## src/rtl/fix_pkg.sv

```systemverilog
// Shared constants and enums for the FIX field sequencer.
package fix_pkg;

    localparam logic [31:0] TAG_BEGIN_STRING = 32'h0000_0038;
    localparam logic [31:0] TAG_CHECKSUM     = 32'h0000_3130;

    typedef enum logic [2:0] {
        ERR_NONE       = 3'd0,
        ERR_ORPHAN     = 3'd1,
        ERR_NO_TRAILER = 3'd2,
        ERR_OVERFLOW   = 3'd3,
        ERR_DESYNC     = 3'd4
    } err_code_e;

    typedef enum logic [1:0] {
        ST_IDLE,
        ST_READ,
        ST_CLASSIFY,
        ST_HOLD
    } seq_state_e;

endpackage

```

## src/rtl/fix_desync_watchdog.sv

```systemverilog
// Flags when one FIFO has held data for DESYNC_CYC consecutive cycles while the other stayed empty.
module fix_desync_watchdog #(
    parameter int DESYNC_CYC = 255
) (
    input  logic clk,
    input  logic rst,
    input  logic t_empty,
    input  logic v_empty,
    output logic pulse
);

    localparam int CNT_W = (DESYNC_CYC < 2) ? 1 : $clog2(DESYNC_CYC + 1);

    logic [CNT_W-1:0] r_cnt;
    logic             w_mismatch;
    logic             w_hit;

    assign w_mismatch = t_empty ^ v_empty;
    // r_cnt holds the mismatch cycles already seen, so the current one is r_cnt+1
    assign w_hit      = w_mismatch && (r_cnt == CNT_W'(DESYNC_CYC - 1));
    assign pulse      = w_hit && !rst;

    always_ff @(posedge clk) begin
        if (rst) begin
            r_cnt <= '0;
        end else if (!w_mismatch || w_hit) begin
            r_cnt <= '0;
        end else begin
            r_cnt <= r_cnt + CNT_W'(1);
        end
    end

endmodule

```

## src/rtl/fix_field_sequencer.sv

```systemverilog
// Pops paired tag/value FIFO entries and presents them as framed FIX field records.
//   state       | meaning
//   ST_IDLE     | wait for both FIFOs non-empty, pop both together
//   ST_READ     | capture FIFO read data into the record registers
//   ST_CLASSIFY | framing checks; drop, flag, or accept the field
//   ST_HOLD     | record valid, held stable until fld_ready_i
module fix_field_sequencer
    import fix_pkg::*;
#(
    parameter int TAG_W      = 32,
    parameter int VAL_W      = 256,
    parameter int IDX_W      = 8,
    parameter int MAX_FIELDS = 64,
    parameter int DESYNC_CYC = 255
) (
    input  logic             clk,
    input  logic             rst,
    input  logic             t_empty_i,
    output logic             t_rd_en_o,
    input  logic [TAG_W-1:0] t_data_i,
    input  logic             v_empty_i,
    output logic             v_rd_en_o,
    input  logic [VAL_W-1:0] v_data_i,
    output logic             fld_valid_o,
    input  logic             fld_ready_i,
    output logic [TAG_W-1:0] fld_tag_o,
    output logic [VAL_W-1:0] fld_value_o,
    output logic [IDX_W-1:0] fld_idx_o,
    output logic             fld_sof_o,
    output logic             fld_eof_o,
    output logic [15:0]      msg_cnt_o,
    output logic             err_o,
    output logic [2:0]       err_code_o
);

    seq_state_e       r_state;
    seq_state_e       w_state_nxt;
    logic [TAG_W-1:0] r_tag;
    logic [VAL_W-1:0] r_value;
    logic [IDX_W-1:0] r_idx;
    logic             r_sof;
    logic             r_eof;
    logic             r_in_msg;
    logic [IDX_W:0]   r_count;
    logic [15:0]      r_msg_cnt;
    err_code_e        r_err_code;

    logic             w_is_begin;
    logic             w_is_end;
    logic             w_desync;
    logic             w_pop;
    logic             w_present;
    logic             w_overflow;
    logic             w_cls_err;
    err_code_e        w_cls_code;
    logic             w_handshake;

    assign w_is_begin  = (r_tag == TAG_W'(TAG_BEGIN_STRING));
    assign w_is_end    = (r_tag == TAG_W'(TAG_CHECKSUM));
    assign w_handshake = (r_state == ST_HOLD) && fld_ready_i;

    fix_desync_watchdog #(
        .DESYNC_CYC(DESYNC_CYC)
    ) u_watchdog (
        .clk    (clk),
        .rst    (rst),
        .t_empty(t_empty_i),
        .v_empty(v_empty_i),
        .pulse  (w_desync)
    );

    always_comb begin
        w_state_nxt = r_state;
        w_pop       = 1'b0;
        w_present   = 1'b0;
        w_overflow  = 1'b0;
        w_cls_err   = 1'b0;
        w_cls_code  = ERR_NONE;
        case (r_state)
            ST_IDLE: begin
                if (!t_empty_i && !v_empty_i) begin
                    w_pop       = 1'b1;
                    w_state_nxt = ST_READ;
                end
            end
            ST_READ: begin
                w_state_nxt = ST_CLASSIFY;
            end
            ST_CLASSIFY: begin
                if (!r_in_msg && !w_is_begin) begin
                    w_cls_err   = 1'b1;
                    w_cls_code  = ERR_ORPHAN;
                    w_state_nxt = ST_IDLE;
                end else if (r_in_msg && w_is_begin) begin
                    w_cls_err   = 1'b1;
                    w_cls_code  = ERR_NO_TRAILER;
                    w_present   = 1'b1;
                    w_state_nxt = ST_HOLD;
                end else if (r_in_msg && (r_count == (IDX_W+1)'(MAX_FIELDS)) && !w_is_end) begin
                    w_cls_err   = 1'b1;
                    w_cls_code  = ERR_OVERFLOW;
                    w_overflow  = 1'b1;
                    w_state_nxt = ST_IDLE;
                end else begin
                    w_present   = 1'b1;
                    w_state_nxt = ST_HOLD;
                end
            end
            ST_HOLD: begin
                if (fld_ready_i) begin
                    w_state_nxt = ST_IDLE;
                end
            end
            default: begin
                w_state_nxt = ST_IDLE;
            end
        endcase
    end

    always_ff @(posedge clk) begin
        if (rst) begin
            r_state    <= ST_IDLE;
            r_tag      <= '0;
            r_value    <= '0;
            r_idx      <= '0;
            r_sof      <= 1'b0;
            r_eof      <= 1'b0;
            r_in_msg   <= 1'b0;
            r_count    <= '0;
            r_msg_cnt  <= '0;
            r_err_code <= ERR_NONE;
        end else begin
            r_state <= w_state_nxt;
            if (r_state == ST_READ) begin
                r_tag   <= t_data_i;
                r_value <= v_data_i;
            end
            // a "8" always restarts numbering, including the unterminated-message case
            if (w_present) begin
                r_sof <= w_is_begin;
                r_eof <= w_is_end;
                if (w_is_begin) begin
                    r_idx    <= '0;
                    r_count  <= '0;
                    r_in_msg <= 1'b1;
                end else begin
                    r_idx <= r_count[IDX_W-1:0];
                end
            end
            if (w_overflow) begin
                r_in_msg <= 1'b0;
                r_count  <= '0;
            end
            if (w_handshake) begin
                if (r_eof) begin
                    r_count   <= '0;
                    r_in_msg  <= 1'b0;
                    r_msg_cnt <= r_msg_cnt + 16'd1;
                end else begin
                    r_count <= r_count + (IDX_W+1)'(1);
                end
            end
            if (w_desync || w_cls_err) begin
                r_err_code <= w_desync ? ERR_DESYNC : w_cls_code;
            end
        end
    end

    assign t_rd_en_o   = w_pop && !rst;
    assign v_rd_en_o   = w_pop && !rst;
    assign fld_valid_o = (r_state == ST_HOLD) && !rst;
    assign fld_tag_o   = r_tag;
    assign fld_value_o = r_value;
    assign fld_idx_o   = r_idx;
    assign fld_sof_o   = r_sof;
    assign fld_eof_o   = r_eof;
    assign msg_cnt_o   = r_msg_cnt;
    assign err_o       = (w_desync || w_cls_err) && !rst;
    assign err_code_o  = r_err_code;

endmodule

```

## config.mk

```make
export PLATFORM = asap7
export DESIGN_NAME = fix_field_sequencer
export DESIGN_NICKNAME = d
export VERILOG_FILES = /design/src/rtl/fix_pkg.sv /design/src/rtl/fix_desync_watchdog.sv /design/src/rtl/fix_field_sequencer.sv
export SDC_FILE = /design/constraint.sdc
export NUM_CORES = 1
export LEC_CHECK = 0
export BUFFER_PORTS_ARGS = -buffer_cell BUFx4_ASAP7_75t_R
export CORE_ASPECT_RATIO = 1.1
export CORE_MARGIN = 2
export CORE_UTILIZATION = 30
export CORNER = BC
export DETAILED_ROUTE_END_ITERATION = 10
export HOLD_SLACK_MARGIN = 10.0
export PLACE_DENSITY = 0.59
export SYNTH_ARGS = -nofsm -noshare
export SYNTH_HDL_FRONTEND = slang
export SYNTH_SLANG_ARGS = --single-unit
```

## constraint.sdc

```tcl
# times in ps, capacitances in fF
create_clock -name clk -period 340 [get_ports clk]
set_input_delay 68 -clock clk [delete_from_list [all_inputs] [get_ports clk]]
set_output_delay 68 -clock clk [all_outputs]
set_load 2 [all_outputs]
```

## asap7_excerpts/config.mk

```make
# Some lines of asap7/config.mk
# A value set with ?= is a default, which the design's own settings replace.
export DONT_USE_CELLS          = *x1p*_ASAP7* *xp*_ASAP7*
export DONT_USE_CELLS          += SDF* ICG*
export IO_PLACER_H             ?= M4
export IO_PLACER_V             ?= M5
export MIN_ROUTING_LAYER       ?= M2
export MIN_CLK_ROUTING_LAYER   ?= M4
export MAX_ROUTING_LAYER       ?= M7
```

## asap7_excerpts/tech.lef

```lef
# Some lines of asap7/lef/asap7_tech_1x_201209.lef
LAYER M1
  TYPE ROUTING ;
  DIRECTION VERTICAL ;
  PITCH 0.036 ;
  WIDTH 0.018 ;
END M1
LAYER M2
  TYPE ROUTING ;
  DIRECTION HORIZONTAL ;
  WIDTH 0.018 ;
  PITCH 0.045 0.036 ;
END M2
LAYER M3
  TYPE ROUTING ;
  DIRECTION VERTICAL ;
  PITCH 0.036 ;
  WIDTH 0.018 ;
END M3
LAYER M4
  TYPE ROUTING ;
  DIRECTION HORIZONTAL ;
  PITCH 0.048 ;
  WIDTH 0.024 ;
END M4
LAYER M5
  TYPE ROUTING ;
  DIRECTION VERTICAL ;
  PITCH 0.048 ;
  WIDTH 0.024 ;
END M5
LAYER M6
  TYPE ROUTING ;
  DIRECTION HORIZONTAL ;
  PITCH 0.064 ;
  WIDTH 0.032 ;
END M6
LAYER M7
  TYPE ROUTING ;
  DIRECTION VERTICAL ;
  PITCH 0.064 ;
  WIDTH 0.032 ;
  TYPE ROUTING ;
  DIRECTION VERTICAL ;
END M7
# Some lines of asap7/lef/asap7sc7p5t_28_R_1x_220121a.lef
SITE asap7sc7p5t
  CLASS CORE ;
  SIZE 0.054 BY 0.270 ;
END asap7sc7p5t
```

## asap7_excerpts/setRC.tcl

```tcl
# Some lines of asap7/setRC.tcl
# kohm/um and fF/um, for estimates until the routed wires are extracted.
set_layer_rc -layer M2 -resistance 4.62311E-02 -capacitance 1.84542E-01
set_layer_rc -layer M3 -resistance 3.63251E-02 -capacitance 1.53955E-01
set_layer_rc -layer M4 -resistance 2.03083E-02 -capacitance 1.89434E-01
set_layer_rc -layer M5 -resistance 1.93005E-02 -capacitance 1.71593E-01
set_layer_rc -layer M6 -resistance 1.18619E-02 -capacitance 1.76146E-01
set_layer_rc -layer M7 -resistance 1.25311E-02 -capacitance 1.47030E-01
set_wire_rc -signal -resistance 3.23151E-02 -capacitance 1.73323E-01
set_wire_rc -clock -resistance 5.13971E-02 -capacitance 1.44549E-01
```

## asap7_excerpts/cells.lib

```liberty
/* Excerpt of the cell library that the flow read, with its values unchanged. It holds, for a
   selection of cell families, the type with the most instances after synthesis (run 1). It also
   covers part of the worst setup path after layout (run 1). Delay tables are given for some arcs of
   that path, cut to the rows and columns near its slews and loads. Of an arc's conditions, only
   those that set its delay on the path are kept. The other tables are samples, cut to their first
   index points. Units and nominal conditions, the same in each file, are given once. Everything
   else is left out. */
/* asap7/lib/NLDM/asap7sc7p5t_AO_RVT_FF_nldm_211120.lib.gz */
library (asap7sc7p5t_AO_RVT_FF_nldm_211120) {
  delay_model : table_lookup;
  capacitive_load_unit (1,ff);
  leakage_power_unit : "1pW";
  time_unit : "1ps";
  voltage_unit : "1V";
  nom_temperature : 0;
  nom_voltage : 0.77;
  operating_conditions (PVT_0P77V_0C) {
    process : 1;
    temperature : 0;
    voltage : 0.77;
  }
  lu_table_template (delay_template_7x7_x1) {
    variable_1 : input_net_transition;
    variable_2 : total_output_net_capacitance;
  }
  cell (AO21x1_ASAP7_75t_R) {
    area : 0.08748;
    leakage_power () {
      value : 82.0151;
    }
    pin (Y) {
      direction : output;
      function : "(A1 * A2) + (B)";
      max_capacitance : 46.08;
    }
    pin (A1) {
      direction : input;
      capacitance : 0.620008;
    }
    pin (A2) {
      direction : input;
      capacitance : 0.634173;
    }
    pin (B) {
      direction : input;
      capacitance : 0.634463;
    }
  }
  cell (AOI21x1_ASAP7_75t_R) {
    area : 0.11664;
    pin (Y) {
      direction : output;
      function : "(!A1 * !B) + (!A2 * !B)";
      max_capacitance : 23.04;
      timing () {
        related_pin : "A2";
        timing_sense : negative_unate;
        timing_type : combinational;
        cell_rise (delay_template_7x7_x1) {
          index_1 ("10, 20, 40");
          index_2 ("0.72, 1.44, 2.88");
          values ( \
            "8.77546, 10.6628, 14.3608", \
            "10.5845, 12.7651, 16.7629", \
            "13.1869, 15.8286, 20.4805" \
          );
        }
      }
    }
    pin (A1) {
      direction : input;
      capacitance : 1.23979;
    }
    pin (A2) {
      direction : input;
      capacitance : 1.08977;
    }
    pin (B) {
      direction : input;
      capacitance : 1.24162;
    }
  }
}
/* asap7/lib/NLDM/asap7sc7p5t_INVBUF_RVT_FF_nldm_220122.lib.gz */
library (asap7sc7p5t_INVBUF_RVT_FF_nldm_211120) {
  lu_table_template (delay_template_7x7_x1) {
    variable_1 : input_net_transition;
    variable_2 : total_output_net_capacitance;
  }
  cell (BUFx2_ASAP7_75t_R) {
    area : 0.0729;
    leakage_power () {
      value : 86.9786;
    }
    pin (Y) {
      direction : output;
      function : "A";
      max_capacitance : 92.16;
    }
    pin (A) {
      direction : input;
      capacitance : 0.577042;
    }
  }
  cell (BUFx4f_ASAP7_75t_R) {
    area : 0.11664;
    pin (Y) {
      direction : output;
      function : "A";
      max_capacitance : 184.32;
      timing () {
        related_pin : "A";
        timing_sense : positive_unate;
        timing_type : combinational;
        cell_rise (delay_template_7x7_x1) {
          index_1 ("10, 20, 40");
          index_2 ("2.88, 5.76");
          values ( \
            "13.8758, 16.171", \
            "16.5135, 18.815", \
            "20.0382, 22.4149" \
          );
        }
      }
    }
    pin (A) {
      direction : input;
      capacitance : 1.08995;
    }
  }
  cell (INVx1_ASAP7_75t_R) {
    area : 0.04374;
    leakage_power () {
      value : 32.6162;
    }
    pin (Y) {
      direction : output;
      function : "!A";
      max_capacitance : 46.08;
    }
    pin (A) {
      direction : input;
      capacitance : 0.683716;
    }
  }
}
/* asap7/lib/NLDM/asap7sc7p5t_OA_RVT_FF_nldm_211120.lib.gz */
library (asap7sc7p5t_OA_RVT_FF_nldm_211120) {
  power_lut_template (power_template_7x7_x1) {
    variable_1 : input_transition_time;
    variable_2 : total_output_net_capacitance;
  }
  cell (OA211x2_ASAP7_75t_R) {
    area : 0.11664;
    leakage_power () {
      value : 109.87;
    }
    pin (Y) {
      direction : output;
      function : "(A1 * B * C) + (A2 * B * C)";
      max_capacitance : 92.16;
      internal_power () {
        related_pin : "C";
        when : "(!A1 * A2 * B)";
        rise_power (power_template_7x7_x1) {
          index_1 ("5, 10");
          index_2 ("1.44, 2.88, 5.76");
          values ( \
            "0.241871, 0.248194, 0.257926", \
            "0.239628, 0.245737, 0.255553" \
          );
        }
      }
    }
    pin (A1) {
      direction : input;
      capacitance : 0.541166;
    }
    pin (A2) {
      direction : input;
      capacitance : 0.570419;
    }
    pin (B) {
      direction : input;
      capacitance : 0.437017;
    }
    pin (C) {
      direction : input;
      capacitance : 0.447261;
    }
  }
}
/* asap7/lib/NLDM/asap7sc7p5t_SIMPLE_RVT_FF_nldm_211120.lib.gz */
library (asap7sc7p5t_SIMPLE_RVT_FF_nldm_250407) {
  lu_table_template (delay_template_7x7) {
    variable_1 : input_net_transition;
    variable_2 : total_output_net_capacitance;
  }
  cell (AND5x1_ASAP7_75t_R) {
    area : 0.11664;
    pin (Y) {
      direction : output;
      function : "(A * B * C * D * E)";
      max_capacitance : 368.64;
      timing () {
        related_pin : "A";
        timing_sense : positive_unate;
        timing_type : combinational;
        cell_rise (delay_template_7x7) {
          index_1 ("10, 20, 40");
          index_2 ("5.76, 11.52");
          values ( \
            "39.8409, 55.7626", \
            "42.3615, 58.2987", \
            "46.6316, 62.6199" \
          );
        }
      }
    }
    pin (A) {
      direction : input;
      capacitance : 0.565781;
    }
    pin (B) {
      direction : input;
      capacitance : 0.521039;
    }
    pin (C) {
      direction : input;
      capacitance : 0.519626;
    }
    pin (D) {
      direction : input;
      capacitance : 0.519304;
    }
    pin (E) {
      direction : input;
      capacitance : 0.560405;
    }
  }
  cell (XNOR2x2_ASAP7_75t_R) {
    area : 0.16038;
    pin (Y) {
      direction : output;
      function : "(A * B) + (!A * !B)";
      max_capacitance : 92.16;
      timing () {
        related_pin : "B";
        timing_sense : negative_unate;
        timing_type : combinational;
        when : "!A";
        cell_fall (delay_template_7x7) {
          index_1 ("20, 40");
          index_2 ("1.44, 2.88");
          values ( \
            "27.6704, 30.2613", \
            "30.3133, 32.8804" \
          );
        }
      }
    }
    pin (A) {
      direction : input;
      capacitance : 1.08224;
    }
    pin (B) {
      direction : input;
      capacitance : 1.01434;
    }
  }
}
/* asap7/lib/NLDM/asap7sc7p5t_SEQ_RVT_FF_nldm_220123.lib */
library (asap7sc7p5t_SEQ_RVT_FF_nldm_220123) {
  lu_table_template (delay_template_7x7) {
    variable_1 : input_net_transition;
    variable_2 : total_output_net_capacitance;
  }
  power_lut_template (passive_power_template_7x1) {
    variable_1 : input_transition_time;
  }
  cell (DFFHQNx1_ASAP7_75t_R) {
    area : 0.2916;
    leakage_power () {
      value : 150.698;
    }
    pin (QN) {
      direction : output;
      function : "IQN";
      max_capacitance : 46.08;
      timing () {
        related_pin : "CLK";
        timing_sense : non_unate;
        timing_type : rising_edge;
        cell_rise (delay_template_7x7) {
          index_1 ("10, 20");
          index_2 ("0.72, 1.44, 2.88");
          values ( \
            "35.3278, 38.6193, 44.0722", \
            "37.8917, 41.225, 46.6707" \
          );
        }
      }
    }
    pin (CLK) {
      direction : input;
      capacitance : 0.52201;
      internal_power () {
        when : "(!D * !QN)";
        fall_power (passive_power_template_7x1) {
          index_1 ("5, 10");
          values ( \
            "0.729938, 0.724046" \
          );
        }
      }
    }
    pin (D) {
      direction : input;
      capacitance : 0.62135;
    }
    ff (IQN,IQNN) {
      clocked_on : "CLK";
      next_state : "!D";
    }
  }
}
```

== After elaboration in Yosys (flattened, before gate mapping) ==
Index checks and enable logic that the tools add are counted.

* Output and inout bits: 321
* Register bits: 337
* Input bits: 293

* Reduce and logical (&&, ||, !) cells: 27
* Equality and inequality tests: 9
* Muxes and demuxes: 35
* Add/sub/neg operators: 3
* Bitwise operators: 1

{| class="wikitable"
|+ Operators with widths
! kind !! count
|-
| 9-bit two-way mux || 5
|-
| 32-bit by 14-bit == test with 1-bit output (second input constant) || 1
|-
| 32-bit by 6-bit == test with 1-bit output (second input constant) || 1
|-
| 1-bit two-way mux || 18
|-
| 2-bit two-way mux || 9
|-
| 16-bit by 1-bit adder with 16-bit output (second input constant) || 1
|-
| 1-bit logical AND || 11
|-
| 9-bit by 1-bit adder with 9-bit output (second input constant) || 1
|-
| 9-bit by 7-bit == test with 1-bit output (second input constant) || 1
|-
| 8-bit by 1-bit adder with 8-bit output (second input constant) || 1
|-
| 8-bit == test (second input constant) || 1
|-
| 8-bit two-way mux || 1
|-
| 2-bit one-hot mux with 4 select lines || 1
|-
| 1-bit zero test || 7
|-
| 2-bit AND reduction || 3
|-
| 3-bit nonzero test || 2
|-
| 2-bit == test (second input constant) || 2
|-
| 2-bit != test (second input constant) || 2
|-
| 3-bit two-way mux || 1
|-
| 2-bit by 1-bit == test with 1-bit output (second input constant) || 1
|-
| 2-bit zero test || 1
|-
| 1-bit logical OR || 2
|-
| 2-bit OR reduction || 1
|-
| 1-bit bitwise XOR || 1
|}

== Logic depth before layout (Yosys ltp) ==
Gate-level depths: netlist (run 1).

* Word-level depth: 11
* Depth in mapped cells: 7

== Hierarchy ==
A second synthesis (run 1) with hierarchy kept.

* Cell total of the unflattened synthesis: 1,608
* Area, all modules: 205.753 um2

{| class="wikitable"
|+ By module, submodules not included
! module !! sequential area each (um2) !! cells an instance !! instances !! area each (um2)
|-
| fix_field_sequencer || 95.936 || 1,571 || 1 || 200.081
|-
| fix_desync_watchdog || 2.333 || 37 || 1 || 5.672
|}

== Worst setup path before layout (run 1) ==
Ideal clock, no wire load.

* Path kind: register to output
* From: register r_tag[14] (netlist: fld_tag_o[14])
* To: output port err_o
* Arrival: 188.9 ps
* Path slack: 83.1 ps
* Data required time: 272.0 ps
* Cell stages (with the launch flop): 7
* Path through: DFFHQNx1 > AND4x1 > AND5x1 > AND4x1 > XNOR2x2 > AO21x1 > AOI21x1

* Cells in the longest elaborated chain, start to end: 9

{| class="wikitable"
|+ Ends and longest elaborated chain
! item !! line !! text
|-
| start, declared || fix_field_sequencer.sv:38 || <nowiki>logic [TAG_W-1:0] r_tag;</nowiki>
|-
| start signal, assigned || fix_field_sequencer.sv:135 || <nowiki>r_tag <= t_data_i;</nowiki>
|-
| 32-bit by 14-bit == test with 1-bit output || fix_field_sequencer.sv:59 || <nowiki>assign w_is_end = (r_tag == TAG_W'(TAG_CHECKSUM));</nowiki>
|-
| 1-bit zero test || fix_field_sequencer.sv:99 || <nowiki>end else if (r_in_msg && (r_count == (IDX_W+1)'(MAX_FIELDS)) && !w_is_end) begin</nowiki>
|-
| 1-bit logical AND || fix_field_sequencer.sv:99 ||
|-
| 1-bit two-way mux || fix_field_sequencer.sv:99 ||
|-
| 1-bit two-way mux || fix_field_sequencer.sv:94 || <nowiki>end else if (r_in_msg && w_is_begin) begin</nowiki>
|-
| 1-bit two-way mux * || fix_field_sequencer.sv:90 || <nowiki>if (!r_in_msg && !w_is_begin) begin</nowiki>
|-
| 1-bit two-way mux * || fix_field_sequencer.sv:79 || <nowiki>case (r_state)</nowiki>
|-
| 1-bit logical OR * || fix_field_sequencer.sv:178 || <nowiki>assign err_o = (w_desync || w_cls_err) && !rst;</nowiki>
|-
| 1-bit logical AND * || fix_field_sequencer.sv:178 ||
|-
| end, declared || fix_field_sequencer.sv:32 || <nowiki>output logic err_o,</nowiki>
|}

Mark *: on every way between the ends. The rest lies on a longest branch, timed or not.

== Worst setup path after layout (run 1) ==
* From: register r_tag[10] (netlist: fld_tag_o[10])
* To: output port err_o

Same word-level chain as after synthesis.

== The excerpt's cells in the synthesized netlist (run 1) ==
{| class="wikitable"
|+ Instances and area
! cell !! count !! total area (um2)
|-
| DFFHQNx1 || 337 || 98.269
|-
| INVx1 || 330 || 14.434
|-
| AO21x1 || 307 || 26.856
|-
| OA211x2 || 290 || 33.826
|-
| BUFx2 || 136 || 9.914
|-
| AOI21x1 || 13 || 1.516
|-
| XNOR2x2 || 6 || 0.962
|-
| AND5x1 || 4 || 0.467
|-
| other types (25) || 162 || 16.548
|-
| total || 1,585 || 202.793
|}

== Worst setup path after layout (run 1), arc by arc ==
Loads are pin plus wire capacitance. Wire resistance can move a delay away from a plain table lookup.

* Path kind: register to output
* Launch clock arrival: 66.6 ps

{| class="wikitable"
|+ Arc by arc
! cell !! pins !! edge in and out !! input wire delay (ps) !! input transition (ps) !! fanout !! load (fF) !! cell delay (ps)
|-
| DFFHQNx1 || CLK -> QN || rise -> rise || 0.0 || 13.1 || 2 || 1.65 || 40.1
|-
| AND4x1 || B -> Y || rise -> rise || 0.1 || 18.6 || 2 || 1.65 || 26.5
|-
| AND5x1 || A -> Y || rise -> rise || 0.2 || 16.1 || 1 || 0.70 || 27.4
|-
| AND4x1 || B -> Y || rise -> rise || 0.1 || 12.0 || 2 || 2.66 || 28.4
|-
| XNOR2x2 || B -> Y || rise -> fall || 0.5 || 22.3 || 2 || 1.54 || 28.1
|-
| AO21x1 || A2 -> Y || fall -> fall || 0.1 || 9.0 || 1 || 1.38 || 16.5
|-
| AOI21x1 || A2 -> Y || fall -> rise || 0.1 || 10.8 || 1 || 1.77 || 11.6
|-
| BUFx4f || A -> Y || rise -> rise || 0.3 || 25.8 || 1 || 2.47 || 17.1
|}

* Arrival: 264.2 ps
* Data required time: 272.0 ps
* Path slack: 7.8 ps

==> reports/metrics.cfg, run 1 <==
[outcome]
status=finished clean

[clocking]
htree_levels=1
cts.clk_slew.worst_paths_ps=15
clock_sink_count=337
ctsHoldBuffers=0
clk_latency_ps=73
cts_tree=done
cts_buffers=19
clockRootBuffer=BUFx8
clock_path_buffers=3

[synth]
yosys.area.top_type=DFFHQNx1
yosys.cell_count.top_type=DFFHQNx1
ys_seq_elements=337
syn-num-nets=1878
synth_area_per_cell_um2=0.128
synth_area_leaders=DFFHQNx1 48%, OA211x2 17%, AO21x1 13%, INVx1 7.1%, BUFx2 4.9%
ys_seq_area_frac=0.485
synth_top_cells_by_count=337 x DFFHQNx1, 330 x INVx1, 307 x AO21x1
async_flop_share=0
synthCells=1585
yosysTopAreaCellShare=0.485
synthFlopType=DFFHQNx1
yosys_warnings=1
synth_cell_types=33
synth_area_um2=203

[timing]
setup_violations=0
tightest_slew_ps=286
fmax_ghz=3.01
finalHoldViolations=0
relSlewSlack=0.105
finalClockSkew_ps=10.6
fin_crit_ps=332
final-max-slew-violation-count=0
finalSetupTns_ps=0
timing.final.crit_share=0.977
rsz0062_at_grt=true
setup_ws_ps=7.79

[global_route]
grt_max_degree=101
grt_use_total=0.0848
grt_pass1_vias=15300
grt_pass1_wl_um=9620
globalRouteOverflowTotal=0

[die]
fp.coreArea_um2=668
die_x_um=28.8
die_area_um2=900
num_io_pins=614
die_h_um=31.3
rows=100
initial_core_util=0.304

[place]
finalWeightedCongestion=0.572
dpl.hpwl_um=5160
portBuffers=613
dpl_cell_area_um2=264
pre_cts_slack_ps=63.5

[critical_path]
cp.required_ps=272
path_max_fanout=2
cp_slowest_cell=DFFHQNx1
r2r-end=fld_value_o[38]
cp_slowest_stage_delay_ps=40
arrival_ps=264
crit_path_cell_trace=AND4x1 > AND5x1 > AND4x1 > XNOR2x2 > AO21x1 > AOI21x1 > BUFx4f
worst-r2r-cell-count=4
r2r_slack_ps=58
path_class=flip-flop to output port
r2r_start=r_state[1]
crit_top_cell=AND4x1
startpoint_type=flip-flop
end_kind=output port

[detailed_routing]
wl_um=6750
dr.first_iter.drc_count=498
ant_nets=0
avgViaCountPerCell=7.19
wl_per_cell_um=2.90
drc=0
num_vias=16700
first_pass_iters=5

[power_and_ir_drop]
finalPower_mw=3.51
p_comb_frac=0.213
pwr-share-seq=0.472
clockPowerShare=0.315
ir_drop_v=0.00495
switching_share=0.246
power.density_nw_per_um2=12900
leakage_nw=185
p_int_mw=2.65
switchingPower_mw=0.862

[min_path]
min_from=v_data_i[12]
hold_class=input port to flip-flop
hold_path_end=fld_value_o[12]
worstHoldPathCells=2

[final_layout]
fillers=3213
area_growth_pct=34.3
diodes=0
final_nets=2410
final_cell_area_um2=272
multi_input_area_um2=80.1
layout-drive-gt1-share=0.484
regArea_um2=98.3

[run]
cap_violations=0

## power groups by stage
stage               clock network [mW]  registers [mW]  logic [mW]
detailed placement                   0            1.71       0.744
CTS                               1.13            1.66       0.751
floorplan                            0            1.70       0.429
global route                      1.17            1.66       0.778
finish                            1.10            1.66       0.746
global placement                     0            1.70       0.741
## area by class of cell
type / count / area share
Sequential cell: 337 / 0.361
Tap cell: 200 / 0.0214
Clock buffer: 31 / 0.0261
Inverter: 330 / 0.0532
Clock inverter: 1 / 0.000535
Timing Repair Buffer: 649 / 0.244
Multi-Input combinational cell: 780 / 0.294
## timing repair
| item | in CTS | in global routing |
|---|---|---|
| setup buffers | 5 | 1 |
| pin swaps | 9 | 2 |
| setup endpoints to repair | 1 | 1 |
| gates resized for setup | 2 | 0 |
## placed cells by master, fill, tap and decap left out, types with 3 or more instances in the layout
master | synthesis | routed
OA211x2 | 290 | 290
BUFx6f | 2 | 11
NOR2x1 | 7 | 7
BUFx4 | 0 | 612
INVx1 | 330 | 328
DFFHQNx1 | 337 | 336
AOI211x1 | 5 | 5
BUFx16f | 0 | 16
BUFx4f | 0 | 7
XNOR2x2 | 6 | 6
OA21x2 | 9 | 9
AND5x1 | 4 | 3
AND4x1 | 10 | 10
OR5x1 | 3 | 3
AND3x1 | 24 | 24
OAI21x1 | 9 | 9
OR3x1 | 16 | 16
AND2x2 | 13 | 13
OR2x2 | 17 | 17
NAND2x1 | 25 | 24
BUFx8 | 0 | 3
OR4x1 | 6 | 6
AO21x1 | 307 | 307
AOI221x1 | 3 | 3
AOI21x1 | 13 | 13
BUFx2 | 136 | 4
BUFx3 | 0 | 25
## how the worst max path moves through the flow
| stage | start | end | slack (ps) | depth (start not counted) |
|---|---|---|---|---|
| after floorplan | fld_tag_o[14] | err_o | 83 | 6 |
| after detailed placement | fld_tag_o[11] | err_o | 64 | 7 |
| after global routing | fld_tag_o[11] | err_o | -5 | 7 |
| after global placement | fld_tag_o[11] | err_o | 64 | 7 |
| final | fld_tag_o[10] | err_o | 8 | 7 |
| after CTS | fld_tag_o[23] | err_o | 0.3 | 7 |
## through the flow
stage               std cells  hold slack [ps]  utilization
floorplan                1585             41.0            -
global placement         2290             43.5        0.396
detailed placement       2290             43.6        0.396
CTS                      2327             13.2        0.408
global route             2328             14.1        0.408
finish                   2328             19.5        0.408
## state kept, by name, indices dropped and copies added (netlist names)
| name | count |
|---|---|
| u_watchdog.r_cnt | 8 |
| fld_eof_o | 1 |
| r_count | 9 |
| fld_tag_o | 32 |
| r_in_msg | 1 |
| err_code_o | 3 |
| fld_sof_o | 1 |
| msg_cnt_o | 16 |
| fld_value_o | 256 |
| r_state | 2 |
| fld_idx_o | 8 |
## metal layers
metal / GRT usage / up-vias / wire length [um]
M7: 0 / - / 0
M6: 0 / 0 / 0
M5: 0.0341 / 2 / 503
M4: 0.0721 / 341 / 1220
M3: 0.143 / 1283 / 2630
M2: 0.174 / 8717 / 2390
M1: - / 6403 / -
## worst max-delay path: cells and delay by family, from the launching register on
| kind | cells | cell delay, ps |
|---|---|---|
| buf+inv | 1 | 17 |
| xor+xnor | 1 | 28 |
| simple gates | 3 | 82 |
| compound gates | 2 | 28 |
| flops | 1 | 40 |
## logic make-up (layout without fill, tap and decap cells)
| kind of cell | after synthesis | in the layout | share of synthesized area |
|---|---|---|---|
| and+or+nand+nor | 133 | 133 | 0.0616 |
| xor gates and xnor gates | 9 | 9 | 0.00719 |
| DFF | 337 | 337 | 0.485 |
| AOI/OAI and AO/OA | 638 | 638 | 0.325 |
| buffers and inverters | 468 | 1011 | 0.122 |
No activity file was read; power rests on OpenSTA's default activity.
==> inputs of run 2 (changes only) <==
Clock period 340 ps to 420 ps, I/O delays scaled along.
==> run 2 against run 1 <==
- die area is the same
- worst hold slack gained 16 ps
- clock skew shrank 3.6 ps
- design area is essentially flat
- sequential power shrank 19%
- worst setup slack gained 36 ps
- clock power shrank 13%
- sequential cell count is the same
- wire length shrank 0.71%
- critical path type unchanged
- critical endpoint unchanged
==> reports/metrics.cfg, run 2 (same netlist as run 1, synthesis figures left out) <==
[outcome]
status=finished clean

[timing]
rsz0062_at_grt=false
fin_crit_ps=376
setup_ws_ps=44.0
tightest_slew_ps=233
fmax_ghz=2.66
finalHoldViolations=0
final-max-slew-violation-count=0
finalSetupTns_ps=0
timing.final.crit_share=0.895
finalClockSkew_ps=7.00
relSlewSlack=0.271
setup_violations=0

[power_and_ir_drop]
switching_share=0.243
ir_drop_v=0.00444
clockPowerShare=0.331
switchingPower_mw=0.704
leakage_nw=185
pwr-share-seq=0.462
power.density_nw_per_um2=10600
p_int_mw=2.20
p_comb_frac=0.207

[detailed_routing]
wl_per_cell_um=2.89
first_pass_iters=4
drc=0
num_vias=16700
avgViaCountPerCell=7.19
dr.first_iter.drc_count=491
wl_um=6700
ant_nets=0

[clocking]
clockRootBuffer=BUFx8
clock_sink_count=337
ctsHoldBuffers=0
clock_path_buffers=3
htree_levels=1
cts.clk_slew.worst_paths_ps=15
cts_tree=done
cts_setup_buffers=0
post_cts_resized=0
cts_buffers=19
clk_latency_ps=69

[final_layout]
fillers=3200
multi_input_area_um2=79.9
largest_reg_flops=256
regArea_um2=98.3
layout_common_cells=613 x BUFx4, 336 x DFFHQNx1, 328 x INVx1
layout-drive-gt1-share=0.481
fin_util=0.408
final_cell_area_um2=272
diodes=0
area_growth_pct=34.3
final_common_cell=BUFx4
final_nets=2402

[place]
pre_cts_slack_ps=114
dpl.hpwl_um=5090
portBuffers=613
finalWeightedCongestion=0.576
dpl_cell_area_um2=264

[die]
die_x_um=28.8
initial_core_util=0.304
die_area_um2=900
fp.coreArea_um2=668
die_h_um=31.3
rows=100
num_io_pins=614

[global_route]
globalRouteOverflowTotal=0
grt_max_degree=133
grt_use_total=0.0847
grt_pass1_vias=15500
grt_pass1_wl_um=9670

[critical_path]
arrival_ps=292
end_kind=output port
crit_path_cell_trace=AND4x1 > AND5x1 > AND4x1 > XNOR2x2 > AO21x1 > AOI21x1 > BUFx4
path_class=flip-flop to output port
crit_top_cell=AND4x1
r2r_slack_ps=122
path_max_fanout=8
cp_slowest_cell=AND4x1
startpoint_type=flip-flop
cp_slowest_stage_delay_ps=41
cp.required_ps=336

[min_path]
hold_class=input port to flip-flop

[run]
cap_violations=0

==> run 2: cell types whose count changed in the layout (fill, tap and decap cells not counted), sizes merged <==
cell  delta
BUF      -8
==> run 2: cell type report <==
class	instances	area share
clock inverter	1	0.000535
clock buffer	31	0.0288
timing repair buffer	641	0.242
inverter	330	0.0532
sequential	337	0.361
multi-input combinational	780	0.293
tap	200	0.0214
==> run 2: routing by layer <==
metal	global-route usage	wire, um	share of wire	up-vias
M1	-	-	-	6387
M2	0.176	2400	0.36	8739
M3	0.142	2620	0.39	1204
M4	0.0723	1190	0.18	339
M5	0.0328	484	0.072	2
M6	0	3	0.00045	0
M7	0	0	0	-
==> run 2: worst max-delay path: cells and delay by family (launching register included) <==
family / cells / cell delay (ps)
and+or+nand+nor: 3 / 100
AOI/OAI and AO/OA: 2 / 26
DFF: 1 / 40
buffers and inverters: 1 / 22
xor gates and xnor gates: 1 / 32
==> run 2: metrics by stage <==
step	std cells	hold WS (ps)	total power, mW
after floorplan	1585	41.0	1.72
after global placement	2287	43.7	1.98
after detailed placement	2287	44.4	1.98
after CTS	2319	30.9	2.92
after global routing	2320	31.6	2.98
final	2320	35.8	2.90
==> run 2: worst paths after layout <==
| check | start | endpoint | depth (start not counted) |
|---|---|---|---|
| max reg2reg | r_state[1] | fld_value_o[63] | 4 |
| min reg2reg | r_count[8] | r_count[8] | 1 |
| min | v_data_i[21] | fld_value_o[21] | 2 |
| max | fld_tag_o[14] | err_o | 7 |
==> run 2: power groups by stage <==
stage	combinational (mW)	clock, mW	sequential (mW)
2_1_floorplan	0.347	0	1.38
3_3_place_gp	0.598	0	1.38
3_5_place_dp	0.601	0	1.38
4_1_cts	0.603	0.976	1.34
5_1_grt	0.626	1.01	1.34
6_report	0.600	0.959	1.34
==> inputs of run 3 (changes only) <==
Settings changed: ABC_AREA set to 1.
==> run 3 against run 2 <==
- clock-buffer cell count is the same
- cell count grew 3.2%
- sequential share of layout area shrank 0.75 points
- global-route usage shrank 0.64 points
- sequential power is essentially flat
- critical endpoint unchanged
==> reports/metrics.cfg, run 3 <==
[synth]
synth_area_per_cell_um2=0.127
async_flop_share=0
synthCells=1626
yosys.cell_count.top_type=NAND2x1
synth_area_leaders=DFFHQNx1 48%, OA211x2 16%, NAND2x1 15%, INVx1 7.5%, BUFx2 3.6%
ys_seq_elements=337
synth_top_cells_by_count=356 x NAND2x1, 352 x INVx1, 337 x DFFHQNx1
yosys.area.top_type=DFFHQNx1
synth_cell_types=28
synth_area_um2=206
ys_seq_area_frac=0.477
syn-num-nets=1919
synthFlopType=DFFHQNx1
yosys_warnings=1
yosysTopAreaCellShare=0.477

[detailed_routing]
wl_per_cell_um=2.62
dr.first_iter.drc_count=424
routedLengthm2_um=2140
wl_um=6260
route.m4.wl_um=1020
drc=0
first_pass_iters=4
avgViaCountPerCell=6.54
num_vias=15700
ant_nets=0
wl_m3_um=2490

[critical_path]
crit_cells=10
cp.buffers_inverters=2
path_class=flip-flop to output port
worst-r2r-cell-count=4
cp_slowest_cell=DFFHQNx1
r2r_slack_ps=165
cp.required_ps=336
crit_path_cell_trace=NAND2x1 > NOR2x1 > NAND2x1 > NOR2x1 > NAND2x2 > NAND2x2 > INVx1 > OAI21x1 > AOI21x1 > BUFx4
r2r_start=r_state[0]
path_max_fanout=11
startpoint_type=flip-flop
path_delay_family=simple AND/OR/NAND/NOR gates
end_kind=output port
cp_slowest_stage_delay_ps=45
r2r-end=fld_value_o[43]
arrival_ps=299

[clocking]
post_cts_resized=0
ctsHoldBuffers=0
cts_setup_buffers=0
clock_sink_count=337
clock_path_buffers=3
clockRootBuffer=BUFx8
clk_latency_ps=69
cts_tree=done
cts.clk_slew.worst_paths_ps=15
cts_buffers=20
htree_levels=1

[power_and_ir_drop]
leakage_nw=183
ir_drop_v=0.00466
power.density_nw_per_um2=10100
finalPower_mw=2.80

[final_layout]
final_cell_area_um2=278
layoutNonFillerInstCount=2395
largest_reg_flops=256
final_common_cell=BUFx4
area_growth_pct=35.0
fin_util=0.410
layout_common_cells=613 x BUFx4, 355 x NAND2x1, 351 x INVx1
final_nets=2472
layout-drive-gt1-share=0.461
diodes=0

[place]
portBuffers=613
dpl_cell_area_um2=269
finalWeightedCongestion=0.584
pre_cts_slack_ps=113
dp_cells=2359
dpl.hpwl_um=4980

[global_route]
grt_max_degree=111
grt_pass1_vias=14500
grt_pass1_wl_um=8980
globalRouteOverflowTotal=0
grt_use_total=0.0783

[timing]
final-max-slew-violation-count=0
fin_crit_ps=383
relSlewSlack=0.144
finalHoldViolations=0
rsz0062_at_grt=false
tightest_slew_ps=274
setup_ws_ps=36.7
finalSetupTns_ps=0
hold_slack_ps=36.4
finalClockSkew_ps=6.54
fmax_ghz=2.61
setup_violations=0
timing.final.crit_share=0.913

[min_path]
hold_path_end=fld_sof_o
worstHoldPathCells=1
hold_class=flip-flop to flip-flop
min_from=fld_sof_o

[die]
initial_core_util=0.304
fp.coreArea_um2=679
die_x_um=29.0
die_area_um2=913
num_io_pins=614
die_h_um=31.5
rows=101

[run]
cap_violations=0

[outcome]
status=finished clean

-- run 3: changes by cell type after synthesis, sizes merged, moves of 15 or more --
cell   before  now
OR2        17    2
INV       330  356
AO21      307   12
NAND2      25  367
AOI21      13   30
BUF       138  104
NOR2        8   38
OR3        18    3
-- run 3: kinds of logic after synthesis --
logic type                Yosys count  synth area share
and+or+nand+nor                   476             0.211
AOI/OAI and AO/OA                 349             0.196
DFF                               337             0.477
xor gates and xnor gates            4           0.00311
buffers and inverters             460             0.114
-- run 3: worst reg2reg max path, delay by kind of cell, from the launching register on --
family | cells | stage delay (ps)
flip-flops | 1 | 54
AO/OA/AOI/OAI | 1 | 69
AND/OR/NAND/NOR | 1 | 41
buffers and inverters | 2 | 81
-- run 3: layer usage --
metal	GRT usage	share of wire
M6	0	0
M5	0.0439	0.097
M3	0.135	0.40
M7	0	0
M4	0.0573	0.16
M2	0.155	0.34
-- run 3: final cells by class --
type | instances | area (um^2)
Clock inverter | 5 | 0.714
Sequential cell | 337 | 98.3
Multi-Input combinational cell | 829 | 84.4
Timing Repair Buffer | 635 | 65.1
Tap cell | 202 | 5.89
Clock buffer | 31 | 8.00
Inverter | 356 | 15.7
Fill cell | 3244 | 401
-- run 3: worst max-delay path by stage --
stage / start / to
2_1_floorplan: rst / v_rd_en_o
3_5_place_dp: fld_tag_o[19] / err_o
3_3_place_gp: fld_tag_o[23] / err_o
6_report: fld_tag_o[28] / err_o
5_1_grt: fld_tag_o[28] / err_o
4_1_cts: fld_tag_o[4] / err_o
-- run 3: where the power goes --
group | internal [mW] | switching [mW]
Clock | 0.539 | 0.455
Combinational | 0.282 | 0.187
Sequential | 1.29 | 0.0471
